<file path="config.mk">
export PLATFORM = ihp-sg13g2
export DESIGN_NAME = fpumuls_retire_flat
export DESIGN_NICKNAME = d
export VERILOG_FILES = /design/src/rtl/fpumuls_retire_pkg.sv /design/src/rtl/fpumuls_retire_if.sv /design/src/rtl/fpu_retire_fifo.sv /design/src/rtl/fpumuls_retire.sv /design/src/flat_wrapper.sv
export SDC_FILE = /design/constraint.sdc
export NUM_CORES = 1
export LEC_CHECK = 0
export ABC_AREA = 0
export BUFFER_PORTS_ARGS = -buffer_cell sg13g2_buf_4
export CAP_MARGIN = 10
export CORE_MARGIN = 20
export CORE_UTILIZATION = 56
export DETAILED_ROUTE_END_ITERATION = 6
export PLACE_DENSITY = 0.8
export SLEW_MARGIN = 20
export SYNTH_ARGS = -nofsm -noshare
export SYNTH_HDL_FRONTEND = slang
export SYNTH_SLANG_ARGS = --single-unit
</file>
<file path="constraint.sdc">
create_clock -name clk -period 3.21 [get_ports clk]
set_input_delay 0.321 -clock clk [delete_from_list [all_inputs] [get_ports clk]]
set_output_delay 0.321 -clock clk [all_outputs]
set_load 0.1 [all_outputs]
</file>
<file path="src/rtl/fpumuls_retire_pkg.sv">
`default_nettype none
// +----------------------------------------------------------------------+
// | fpoperations                                                         |
// | Shared FP constants, csrfpu raise-bit indices and retire entry type. |
// | Revision: 1.0                                                        |
// +----------------------------------------------------------------------+
package fpoperations;

  localparam int c_FP_RES_W = 33;
  localparam int c_RAISE_W  = 11;

  // Raise-vector bit positions shared with the FP CSR
  localparam int c_CSRFPU_NX     = 0;
  localparam int c_CSRFPU_UF     = 1;
  localparam int c_CSRFPU_OF     = 2;
  localparam int c_CSRFPU_DZ     = 3;
  localparam int c_CSRFPU_NV     = 4;
  localparam int c_CSRFPU_DEN    = 5;
  localparam int c_CSRFPU_SNAN   = 6;
  localparam int c_CSRFPU_QNAN   = 7;
  localparam int c_CSRFPU_INF    = 8;
  localparam int c_CSRFPU_ZERO   = 9;
  localparam int c_CSRFPU_EXTOVF = 10;

  // Tag-independent part of a retire entry; the tag is appended by the
  // user since its width is a per-instance parameter.
  typedef struct packed {
    logic [c_FP_RES_W-1:0] res;
    logic [c_RAISE_W-1:0]  raise;
  } retire_body_t;

endpackage : fpoperations
`default_nettype wire

</file>
<file path="src/rtl/fpumuls_retire_if.sv">
`default_nettype none
// +----------------------------------------------------------------------+
// | fpumuls_retire_if                                                    |
// | Issue-credit and writeback handshake bundle of the multiply retire.  |
// | Revision: 1.0                                                        |
// +----------------------------------------------------------------------+
interface fpumuls_retire_if #(
  parameter int TAG_W = 6
);
  import fpoperations::*;

  logic                  issue_en;
  logic [TAG_W-1:0]      issue_tag;
  logic                  issue_stall;
  logic                  out_valid;
  logic                  out_ready;
  logic [c_FP_RES_W-1:0] out_res;
  logic [TAG_W-1:0]      out_tag;
  logic [c_RAISE_W-1:0]  out_raise;
  logic                  out_trap;

  modport master (
    output issue_en, issue_tag, out_ready,
    input  issue_stall, out_valid, out_res, out_tag, out_raise, out_trap
  );

  modport slave (
    input  issue_en, issue_tag, out_ready,
    output issue_stall, out_valid, out_res, out_tag, out_raise, out_trap
  );

endinterface : fpumuls_retire_if
`default_nettype wire

</file>
<file path="src/rtl/fpu_retire_fifo.sv">
`default_nettype none
// +----------------------------------------------------------------------+
// | fpu_retire_fifo                                                      |
// | Sync FIFO with wrap-bit pointers, occupancy output, zero when empty. |
// | Revision: 1.0                                                        |
// +----------------------------------------------------------------------+
module fpu_retire_fifo #(
  parameter int DEPTH = 4,
  parameter int WIDTH = 8
) (
  input  wire logic                   clk,
  input  wire logic                   rst,
  input  wire logic                   wr_en,
  input  wire logic [WIDTH-1:0]       wr_data,
  input  wire logic                   rd_en,
  output logic      [WIDTH-1:0]       rd_data,
  output logic                        full,
  output logic                        empty,
  output logic      [$clog2(DEPTH):0] count
);

  localparam int c_AW = $clog2(DEPTH);

  logic [c_AW:0]      r_wr_ptr;
  logic [c_AW:0]      r_rd_ptr;
  logic [WIDTH-1:0]   r_mem [DEPTH];
  logic               w_push;
  logic               w_pop;

  assign empty = (r_wr_ptr == r_rd_ptr);
  assign full  = (r_wr_ptr[c_AW] != r_rd_ptr[c_AW]) &&
                 (r_wr_ptr[c_AW-1:0] == r_rd_ptr[c_AW-1:0]);
  assign count = r_wr_ptr - r_rd_ptr;

  // A pop frees the slot the write lands in, so full+pop still accepts.
  assign w_pop  = rd_en & ~empty;
  assign w_push = wr_en & (~full | w_pop);

  assign rd_data = empty ? '0 : r_mem[r_rd_ptr[c_AW-1:0]];

  always_ff @(posedge clk or negedge rst) begin
    if (!rst) begin
      r_wr_ptr <= '0;
      r_rd_ptr <= '0;
      for (int i = 0; i < DEPTH; i++) begin
        r_mem[i] <= '0;
      end
    end else begin
      if (w_push) begin
        r_mem[r_wr_ptr[c_AW-1:0]] <= wr_data;
        r_wr_ptr                  <= r_wr_ptr + 1'b1;
      end
      if (w_pop) begin
        r_rd_ptr <= r_rd_ptr + 1'b1;
      end
    end
  end

endmodule : fpu_retire_fifo
`default_nettype wire

</file>
<file path="src/rtl/fpumuls_retire.sv">
`default_nettype none
// +----------------------------------------------------------------------+
// | fpumuls_retire                                                       |
// | Multiplier retire stage: in-flight tracking, result FIFO, credit,    |
// | sticky exception flags and trap indication.                          |
// | Revision: 1.0                                                        |
// +----------------------------------------------------------------------+
module fpumuls_retire
  import fpoperations::*;
#(
  parameter int DEPTH = 4,
  parameter int TAG_W = 6,
  parameter int LAT   = 2
) (
  input  wire logic                  clk,
  input  wire logic                  rst,
  fpumuls_retire_if.slave            bus,
  input  wire logic [c_FP_RES_W-1:0] mul_res,
  input  wire logic [c_RAISE_W-1:0]  mul_raise,
  input  wire logic [c_RAISE_W-1:0]  trap_mask,
  input  wire logic                  flag_clr,
  output logic      [c_RAISE_W-1:0]  flag_sticky,
  output logic                       ovf_err
);

  typedef struct packed {
    retire_body_t     body;
    logic [TAG_W-1:0] tag;
  } entry_t;

  localparam int c_CNT_W = $clog2(DEPTH) + 1;
  localparam int c_SUM_W = $clog2(DEPTH + LAT + 1);

  logic [LAT-1:0]       r_pipe_vld;
  logic [TAG_W-1:0]     r_pipe_tag [LAT];
  logic [c_RAISE_W-1:0] r_sticky;
  logic                 r_ovf;

  entry_t               w_wr_entry;
  entry_t               w_head;
  logic                 w_capture;
  logic                 w_pop;
  logic                 w_full;
  logic                 w_empty;
  logic [c_CNT_W-1:0]   w_count;
  logic [c_SUM_W-1:0]   w_inflight;

  // In-flight pipe: stage 0 samples the issue every cycle, regardless of stall.
  always_ff @(posedge clk or negedge rst) begin
    if (!rst) begin
      r_pipe_vld <= '0;
      for (int i = 0; i < LAT; i++) begin
        r_pipe_tag[i] <= '0;
      end
    end else begin
      r_pipe_vld[0] <= bus.issue_en;
      r_pipe_tag[0] <= bus.issue_tag;
      for (int i = 1; i < LAT; i++) begin
        r_pipe_vld[i] <= r_pipe_vld[i-1];
        r_pipe_tag[i] <= r_pipe_tag[i-1];
      end
    end
  end

  assign w_capture             = r_pipe_vld[LAT-1];
  assign w_wr_entry.body.res   = mul_res;
  assign w_wr_entry.body.raise = mul_raise;
  assign w_wr_entry.tag        = r_pipe_tag[LAT-1];

  fpu_retire_fifo #(
    .DEPTH (DEPTH),
    .WIDTH ($bits(entry_t))
  ) u_fifo (
    .clk     (clk),
    .rst     (rst),
    .wr_en   (w_capture),
    .wr_data (w_wr_entry),
    .rd_en   (bus.out_ready),
    .rd_data (w_head),
    .full    (w_full),
    .empty   (w_empty),
    .count   (w_count)
  );

  assign w_pop = ~w_empty & bus.out_ready;

  always_comb begin
    w_inflight = '0;
    for (int i = 0; i < LAT; i++) begin
      w_inflight = w_inflight + c_SUM_W'(r_pipe_vld[i]);
    end
  end

  // Credit counts ops already launched, so a same-cycle pop relaxes it only next cycle.
  assign bus.issue_stall = (c_SUM_W'(w_count) + w_inflight) >= c_SUM_W'(DEPTH);

  assign bus.out_valid = ~w_empty;
  assign bus.out_res   = w_head.body.res;
  assign bus.out_raise = w_head.body.raise;
  assign bus.out_tag   = w_head.tag;
  assign bus.out_trap  = (|(w_head.body.raise & trap_mask)) & ~w_empty;

  always_ff @(posedge clk or negedge rst) begin
    if (!rst) begin
      r_sticky <= '0;
      r_ovf    <= 1'b0;
    end else begin
      if (w_pop) begin
        r_sticky <= flag_clr ? w_head.body.raise : (r_sticky | w_head.body.raise);
      end else if (flag_clr) begin
        r_sticky <= '0;
      end
      if (w_capture && w_full && !w_pop) begin
        r_ovf <= 1'b1;
      end
    end
  end

  assign flag_sticky = r_sticky;
  assign ovf_err     = r_ovf;

endmodule : fpumuls_retire
`default_nettype wire
</file>
<file path="src/flat_wrapper.sv">
// flat-port wrapper written by rule: the top's interface ports become plain ports
module fpumuls_retire_flat import fpoperations::*;
#(
  parameter int DEPTH = 4,
  parameter int TAG_W = 6,
  parameter int LAT   = 2
)
  (clk, rst, mul_res, mul_raise, trap_mask, flag_clr, flag_sticky, ovf_err, bus_issue_en, bus_issue_tag, bus_out_ready, bus_issue_stall, bus_out_valid, bus_out_res, bus_out_tag, bus_out_raise, bus_out_trap);
  fpumuls_retire_if #(.TAG_W(TAG_W)) bus_i ();
  input  wire logic clk;
  input  wire logic rst;
  input  wire logic [c_FP_RES_W-1:0] mul_res;
  input  wire logic [c_RAISE_W-1:0] mul_raise;
  input  wire logic [c_RAISE_W-1:0] trap_mask;
  input  wire logic flag_clr;
  output logic      [c_RAISE_W-1:0] flag_sticky;
  output logic ovf_err;
  input wire logic [$bits(bus_i.issue_en)-1:0] bus_issue_en;
  input wire logic [$bits(bus_i.issue_tag)-1:0] bus_issue_tag;
  input wire logic [$bits(bus_i.out_ready)-1:0] bus_out_ready;
  output wire logic [$bits(bus_i.issue_stall)-1:0] bus_issue_stall;
  output wire logic [$bits(bus_i.out_valid)-1:0] bus_out_valid;
  output wire logic [$bits(bus_i.out_res)-1:0] bus_out_res;
  output wire logic [$bits(bus_i.out_tag)-1:0] bus_out_tag;
  output wire logic [$bits(bus_i.out_raise)-1:0] bus_out_raise;
  output wire logic [$bits(bus_i.out_trap)-1:0] bus_out_trap;
  assign bus_i.issue_en = bus_issue_en;
  assign bus_i.issue_tag = bus_issue_tag;
  assign bus_i.out_ready = bus_out_ready;
  assign bus_issue_stall = bus_i.issue_stall;
  assign bus_out_valid = bus_i.out_valid;
  assign bus_out_res = bus_i.out_res;
  assign bus_out_tag = bus_i.out_tag;
  assign bus_out_raise = bus_i.out_raise;
  assign bus_out_trap = bus_i.out_trap;
  fpumuls_retire #(.DEPTH(DEPTH), .TAG_W(TAG_W), .LAT(LAT)) u_core (.clk(clk), .rst(rst), .bus(bus_i), .mul_res(mul_res), .mul_raise(mul_raise), .trap_mask(trap_mask), .flag_clr(flag_clr), .flag_sticky(flag_sticky), .ovf_err(ovf_err));
endmodule
</file>
==> impl_metrics.env, run 1 <==
export IMPL_cts_tree="built"
export IMPL_clock_sinks=232
export IMPL_die_area_sq_mm=0.05042
export IMPL_start_kind="flip-flop"
export IMPL_critPathLaunch="u_core.u_fifo.r_rd_ptr[0]"
export IMPL_grt_pass1_vias=7004
export IMPL_maxSlewHeadroom_pct=74.76
export IMPL_path_common_cell="buf_1"
export IMPL_cp_endpoint="bus_out_raise[7]"
export IMPL_vias_per_cell=6.991
export IMPL_worst_setup_path_type="flip-flop to output pin"
export IMPL_grt_pass1_wl_um=53040
export IMPL_cts_resized_gates=0
export IMPL_worstSkewPairLatency_ps=290
export IMPL_dr_max_layer_used="Metal5"
export IMPL_grt_usage_pct=8.964
export IMPL_well_tap_count=0
export IMPL_hpwlAfterDp_um=26150
export IMPL_rr_worst_depth=7
export IMPL_routed_wl_um=34200
export IMPL_finalCritPeriodShare_pct=73.83
export IMPL_overflow=0
export IMPL_drtPass1Iterations=4
export IMPL_synth_ff_type="dfrbpq_1"
export IMPL_place_congestion=0.5347
export IMPL_ys_seq_elements=232
export IMPL_cts_root_buffer="buf_8"
export IMPL_syn_instance_count=676
export IMPL_tns_ps=0
export IMPL_wl_per_cell_um=38.17
export IMPL_setup_viol=0
export IMPL_core_sq_mm=0.03344
export IMPL_vias=6264
export IMPL_synth_top_cell_area_share_pct=59.60
export IMPL_end_kind="output pin"
export IMPL_die_x_um=224.5
export IMPL_cp_required_ps=2890
export IMPL_synthesis_nets=742
export IMPL_cts_buffers=38
export IMPL_yosys_area_top_type="dfrbpq_1"
export IMPL_ant_nets=0
export IMPL_r2r_start="u_core.u_fifo.r_wr_ptr[2]"
export IMPL_hold_violations=0
export IMPL_maxCapViolCount=0
export IMPL_rows=48
export IMPL_io_pin_count=131
export IMPL_worstPathCellList="buf_1, nand2b_1, nand4_1, buf_1, buf_1, buf_1, buf_1, and2_1, buf_4"
export IMPL_outcome="completed"
export IMPL_rsz0062_at_grt="no"
export IMPL_cp_slowest_cell="dfrbpq_1"
export IMPL_final_setup_skew_ps=6.125
export IMPL_numPortBuffers=130
export IMPL_wl_metal4_um=544
export IMPL_finalMaxSlewViolations=0
export IMPL_start_util_pct=57.03
export IMPL_r2r_end="u_core.u_fifo.r_mem[160]"
export IMPL_synth_cell_types=25
export IMPL_max_slew_worst_pin_slew_ps=633.0
export IMPL_drc=0
export IMPL_drv_fanout=0
export IMPL_grt_max_degree=9
export IMPL_fillers=1365
export IMPL_period_needed_ps=2370
export IMPL_reg2reg_slack_ps=1150
export IMPL_path_max_fanout=8
export IMPL_antenna_found_initial=0
export IMPL_syn2layout_area_growth_pct=18.11
export IMPL_design_area_sq_mm=0.02253
export IMPL_arrival_ps=2050
export IMPL_dp_cells=855
export IMPL_layout_common_cells="dfrbpq_1 (232), mux2_1 (212), buf_4 (130)"
export IMPL_metal3_length_um=14750
export IMPL_final_core_util_pct=67.36
export IMPL_yosysWarnings=1
export IMPL_hold_path_class="input pin to flip-flop"
export IMPL_clk_path_buf_depth=3
export IMPL_yosysSeqAreaShare_pct=59.60
export IMPL_drive_gt1_share_pct=19.87
export IMPL_die_y_um=224.5
export IMPL_synth_area_top_cells="dfrbpq_1 (60%), mux2_1 (20%), mux4_1 (9.2%)"
export IMPL_postSynthAreaPerCell_sq_um=28.21
export IMPL_critical_path_max_stage_delay_ps=350
export IMPL_dr_first_iter_drc_count=249
export IMPL_hold_buffers=0
export IMPL_nets=961
export IMPL_fmax_ghz=0.4219
export IMPL_synth_area_sq_mm=0.01907
export IMPL_final_common_cell="dfrbpq_1"
export IMPL_path_clk_slew_ps=20
export IMPL_htreeDepth=3
export IMPL_diodes=0
export IMPL_cts_setup_buffers=0
export IMPL_metal2_length_um=18880
export IMPL_finalNonFillerCells=896
export IMPL_place_area_sq_mm=0.02086
==> sequential cells by signal, indices dropped and copies added, names as in the netlist <==
register / count
u_core.ovf_err: 1
u_core.r_pipe_tag: 12
u_core.u_fifo.r_wr_ptr: 3
u_core.flag_sticky: 11
u_core.u_fifo.r_rd_ptr: 3
u_core.r_pipe_vld: 2
u_core.u_fifo.r_mem: 200
==> layer usage <==
layer	global-route usage [%]	up-vias
Metal2	23.03	3034
Metal4	0.04326	4
Metal5	0	-
Metal1	-	3136
Metal3	13.82	90
==> how the worst min path moves through the flow <==
stage / from / end / slack (ps) / cells after the start
floorplan: u_core.r_pipe_tag[6] / u_core.r_pipe_tag[0] / 180 / 0
global placement: u_core.r_pipe_tag[10] / u_core.r_pipe_tag[4] / 180 / 0
detailed placement: u_core.r_pipe_tag[6] / u_core.r_pipe_tag[0] / 190 / 0
CTS: bus_issue_tag[5] / u_core.r_pipe_tag[11] / 100 / 1
global route: bus_issue_tag[4] / u_core.r_pipe_tag[10] / 90 / 1
finish: bus_issue_tag[5] / u_core.r_pipe_tag[11] / 120 / 1
==> critical path: cells and delay by family, from the launching register on <==
family	cells	cell delay, ps
DFF	1	350
buffers and inverters	6	1070
and+or+nand+nor	3	350
==> cell usage after synthesis (all sizes together), types with 3 or more instances <==
cell / instances
a22oi: 17
o21ai: 5
nand2: 7
inv: 18
xnor2: 8
nand3: 4
nand2b: 5
a21oi: 3
mux4: 46
nor3: 7
mux2: 212
dfrbpq: 232
and2: 51
buf: 50
==> cells by family after synthesis <==
logic type	count (synthesis)	synth area share, %
xor+xnor	10	0.7611
flops	232	59.60
simple gates	80	3.891
mux	258	29.36
compound gates	28	1.557
buf+inv	68	4.833
==> stage by stage <==
step,worst slack [ps],hold WS (ps)
2_1_floorplan,1494,183.6
3_3_place_gp,1222,184.7
3_5_place_dp,1161,187.0
4_1_cts,830.8,97.90
5_1_grt,676.7,88.30
6_report,839.9,121.1
==> layout make-up <==
class                      instances  area [sq um]  area share [%]
sequential                       232         11370           50.46
multi-input combinational        376          6784           30.12
inverter                          18         97.98          0.4350
timing repair buffer             229          2615           11.61
clock buffer                      41          1664           7.386
Power of run 1 is left out: the tool's default activity adds up to more than one toggle a clock period on the data nets, which glitch-free logic cannot reach.
==> run 2, diff against run 1 <==
--- a/config.mk
+++ b/config.mk
@@ -5,13 +5,13 @@
 export SDC_FILE = /design/constraint.sdc
 export NUM_CORES = 1
 export LEC_CHECK = 0
-export ABC_AREA = 0
+export ABC_AREA = 1
 export BUFFER_PORTS_ARGS = -buffer_cell sg13g2_buf_4
 export CAP_MARGIN = 10
 export CORE_MARGIN = 20
 export CORE_UTILIZATION = 56
 export DETAILED_ROUTE_END_ITERATION = 6
-export PLACE_DENSITY = 0.8
+export PLACE_DENSITY = 0.79
 export SLEW_MARGIN = 20
 export SYNTH_ARGS = -nofsm -noshare
 export SYNTH_HDL_FRONTEND = slang
==> constraint.sdc (replaced) <==
create_clock -name clk -period 2.2 [get_ports clk]
set_input_delay 0.22 -clock clk [delete_from_list [all_inputs] [get_ports clk]]
set_output_delay 0.22 -clock clk [all_outputs]
set_load 0.1 [all_outputs]
==> impl_metrics.env, run 2 <==
export IMPL_grt_most_used_layer="Metal2"
export IMPL_vias=8862
export IMPL_drive_gt1_share_pct=16.80
export IMPL_dr_first_iter_drc_count=448
export IMPL_finalMaxSlewViolations=0
export IMPL_synth_top_cell_area_share_pct=56.82
export IMPL_clock_sinks=232
export IMPL_io_pin_count=131
export IMPL_numPortBuffers=130
export IMPL_layout_common_cells="o21ai_1 (257), dfrbpq_1 (232), nand2_1 (183)"
export IMPL_grt_max_degree=9
export IMPL_cts_root_buffer="buf_8"
export IMPL_arrival_ps=1870
export IMPL_antenna_found_initial=0
export IMPL_cts_tree="built"
export IMPL_gr_usage_metal4_pct=0.1011
export IMPL_top_register="u_core.u_fifo.r_mem"
export IMPL_finalCritPeriodShare_pct=94.94
export IMPL_wl_per_cell_um=26.03
export IMPL_maxSlewHeadroom_pct=90.50
export IMPL_ys_seq_elements=232
export IMPL_timing_hold_ws_ps=100.4
export IMPL_synthTopCellsByCount="o21ai_1 (257), dfrbpq_1 (232), nand2_1 (184)"
export IMPL_final_core_util_pct=67.51
export IMPL_die_area_sq_mm=0.05244
export IMPL_grt_usage_pct=9.495
export IMPL_hpwlAfterDp_um=28730
export IMPL_syn2layout_area_growth_pct=17.91
export IMPL_drc=0
export IMPL_ant_nets=0
export IMPL_max_slew_worst_pin_slew_ps=238.2
export IMPL_vias_per_cell=6.103
export IMPL_worstSkewPairLatency_ps=290
export IMPL_use_metal3_pct=15.48
export IMPL_clk_path_buf_depth=3
export IMPL_well_tap_count=0
export IMPL_core_sq_mm=0.03494
export IMPL_maxCapViolCount=0
export IMPL_fmax_ghz=0.4788
export IMPL_place_congestion=0.5303
export IMPL_die_y_um=229
export IMPL_fillers=1606
export IMPL_grt_pass1_vias=8999
export IMPL_synth_area_top_cells="dfrbpq_1 (57%), o21ai_1 (12%), nand2_1 (6.7%)"
export IMPL_yosysSeqAreaShare_pct=56.82
export IMPL_largest_reg_flops=200
export IMPL_drtPass1Iterations=5
export IMPL_metal2_usage_pct=23.23
export IMPL_yosys_area_top_type="dfrbpq_1"
export IMPL_overflow=0
export IMPL_outcome="completed"
export IMPL_postSynthAreaPerCell_sq_um=16.84
export IMPL_start_kind="flip-flop"
export IMPL_hold_violations=0
export IMPL_yosysWarnings=1
export IMPL_final_setup_skew_ps=6.389
export IMPL_setup_viol=0
export IMPL_synth_cell_types=23
export IMPL_htreeDepth=3
export IMPL_drv_fanout=0
export IMPL_dp_slack_ps=360.5
export IMPL_synth_area_sq_mm=0.02000
export IMPL_cp_required_ps=1980
export IMPL_diodes=0
export IMPL_hold_path_class="input pin to flip-flop"
export IMPL_die_x_um=229
export IMPL_setup_ws_ps=111.3
export IMPL_rows=49
export IMPL_path_clk_slew_ps=20
export IMPL_routed_wl_um=37800
export IMPL_synth_ff_type="dfrbpq_1"
export IMPL_period_needed_ps=2089
export IMPL_yosysMostFrequentCell="o21ai_1"
export IMPL_nets=1517
export IMPL_cts_buffers=38
export IMPL_worst_setup_path_type="flip-flop to output pin"
export IMPL_path_max_fanout=8
export IMPL_synthesis_nets=1254
export IMPL_start_util_pct=57.25
export IMPL_grt_pass1_wl_um=59010
export IMPL_syn_instance_count=1188
export IMPL_rsz0062_at_grt="yes"
export IMPL_final_common_cell="o21ai_1"
export IMPL_end_kind="output pin"
run 2: cell count changes after synthesis, moves of 17 or more:
cell / previous run / this run
a22oi_1: 17 / 0
a221oi_1: 1 / 39
nand2_1: 7 / 184
o21ai_1: 5 / 257
mux2_1: 212 / 0
nand2_2: 0 / 52
nor2_1: 1 / 86
mux4_1: 46 / 0
a21oi_1: 3 / 47
inv_1: 18 / 155
and2_1: 51 / 0
run 2: path summary, 6_finish.rpt:
path | from | cells after the start | end | slack, ps
min in group asynchronous | rst | 1 | u_core.u_fifo.r_mem[61] | 170
min | mul_raise[8] | 3 | u_core.u_fifo.r_mem[14] | 100
max | u_core.u_fifo.r_rd_ptr[0] | 11 | bus_out_trap | 110
max in group asynchronous | rst | 5 | u_core.u_fifo.r_mem[88] | 1300
min reg2reg | u_core.r_pipe_tag[6] | 0 | u_core.r_pipe_tag[0] | 190
max reg2reg | u_core.u_fifo.r_rd_ptr[1] | 12 | u_core.u_fifo.r_mem[117] | 280
run 2: layout make-up:
class	instances	area [sq um]	area share [%]
sequential	232	11370	48.18
timing repair buffer	303	3262	13.83
clock buffer	41	1664	7.054
multi-input combinational	718	6427	27.25
inverter	158	869.1	3.685
run 2: cells by family (layout without fill, tap and decap cells):
group           count (synthesis)  count (layout)  share of synthesized area, %
compound gates                343             343                         16.62
xor+xnor                       12              12                        0.8707
buf+inv                       238             502                         11.09
flops                         232             232                         56.82
simple gates                  363             363                         14.60
run 2: critical path, cell delays in order, from the launching register on:
cell and delay [ps]:
dfrbpq_1 250, buf_1 210, xnor2_1 160, nand3_1 100, buf_4 100, buf_1 110, buf_1 160, nand3_1 80
nand2_1 60, nor2_1 70, nand3_1 110, buf_4 170
run 2: what timing repair did:
item | in CTS | in global routing
hold buffers | 1 | 6
hold endpoints to repair | 1 | 6
setup endpoints to repair | 0 | 41
setup buffers | 0 | 4
resized for setup | 0 | 6
run 2: routing by layer:
metal	wire, um	vias up	part of all wire [%]
Metal1	-	4578	-
Metal2	19420	4078	51
Metal3	17410	206	46
Metal4	957	0	2.5
Metal5	0	-	0
run 2: metrics by stage:
stage / std cells / setup TNS (ps) / cell area [sq um]
detailed placement: 1400 / 0 / 21760
global placement: 1400 / 0 / 21760
global route: 1452 / -63.82 / 23590
CTS: 1442 / 0 / 23440
finish: 1452 / 0 / 23590
floorplan: 1188 / 0 / 20000
Power of run 2 is left out for the same reason.
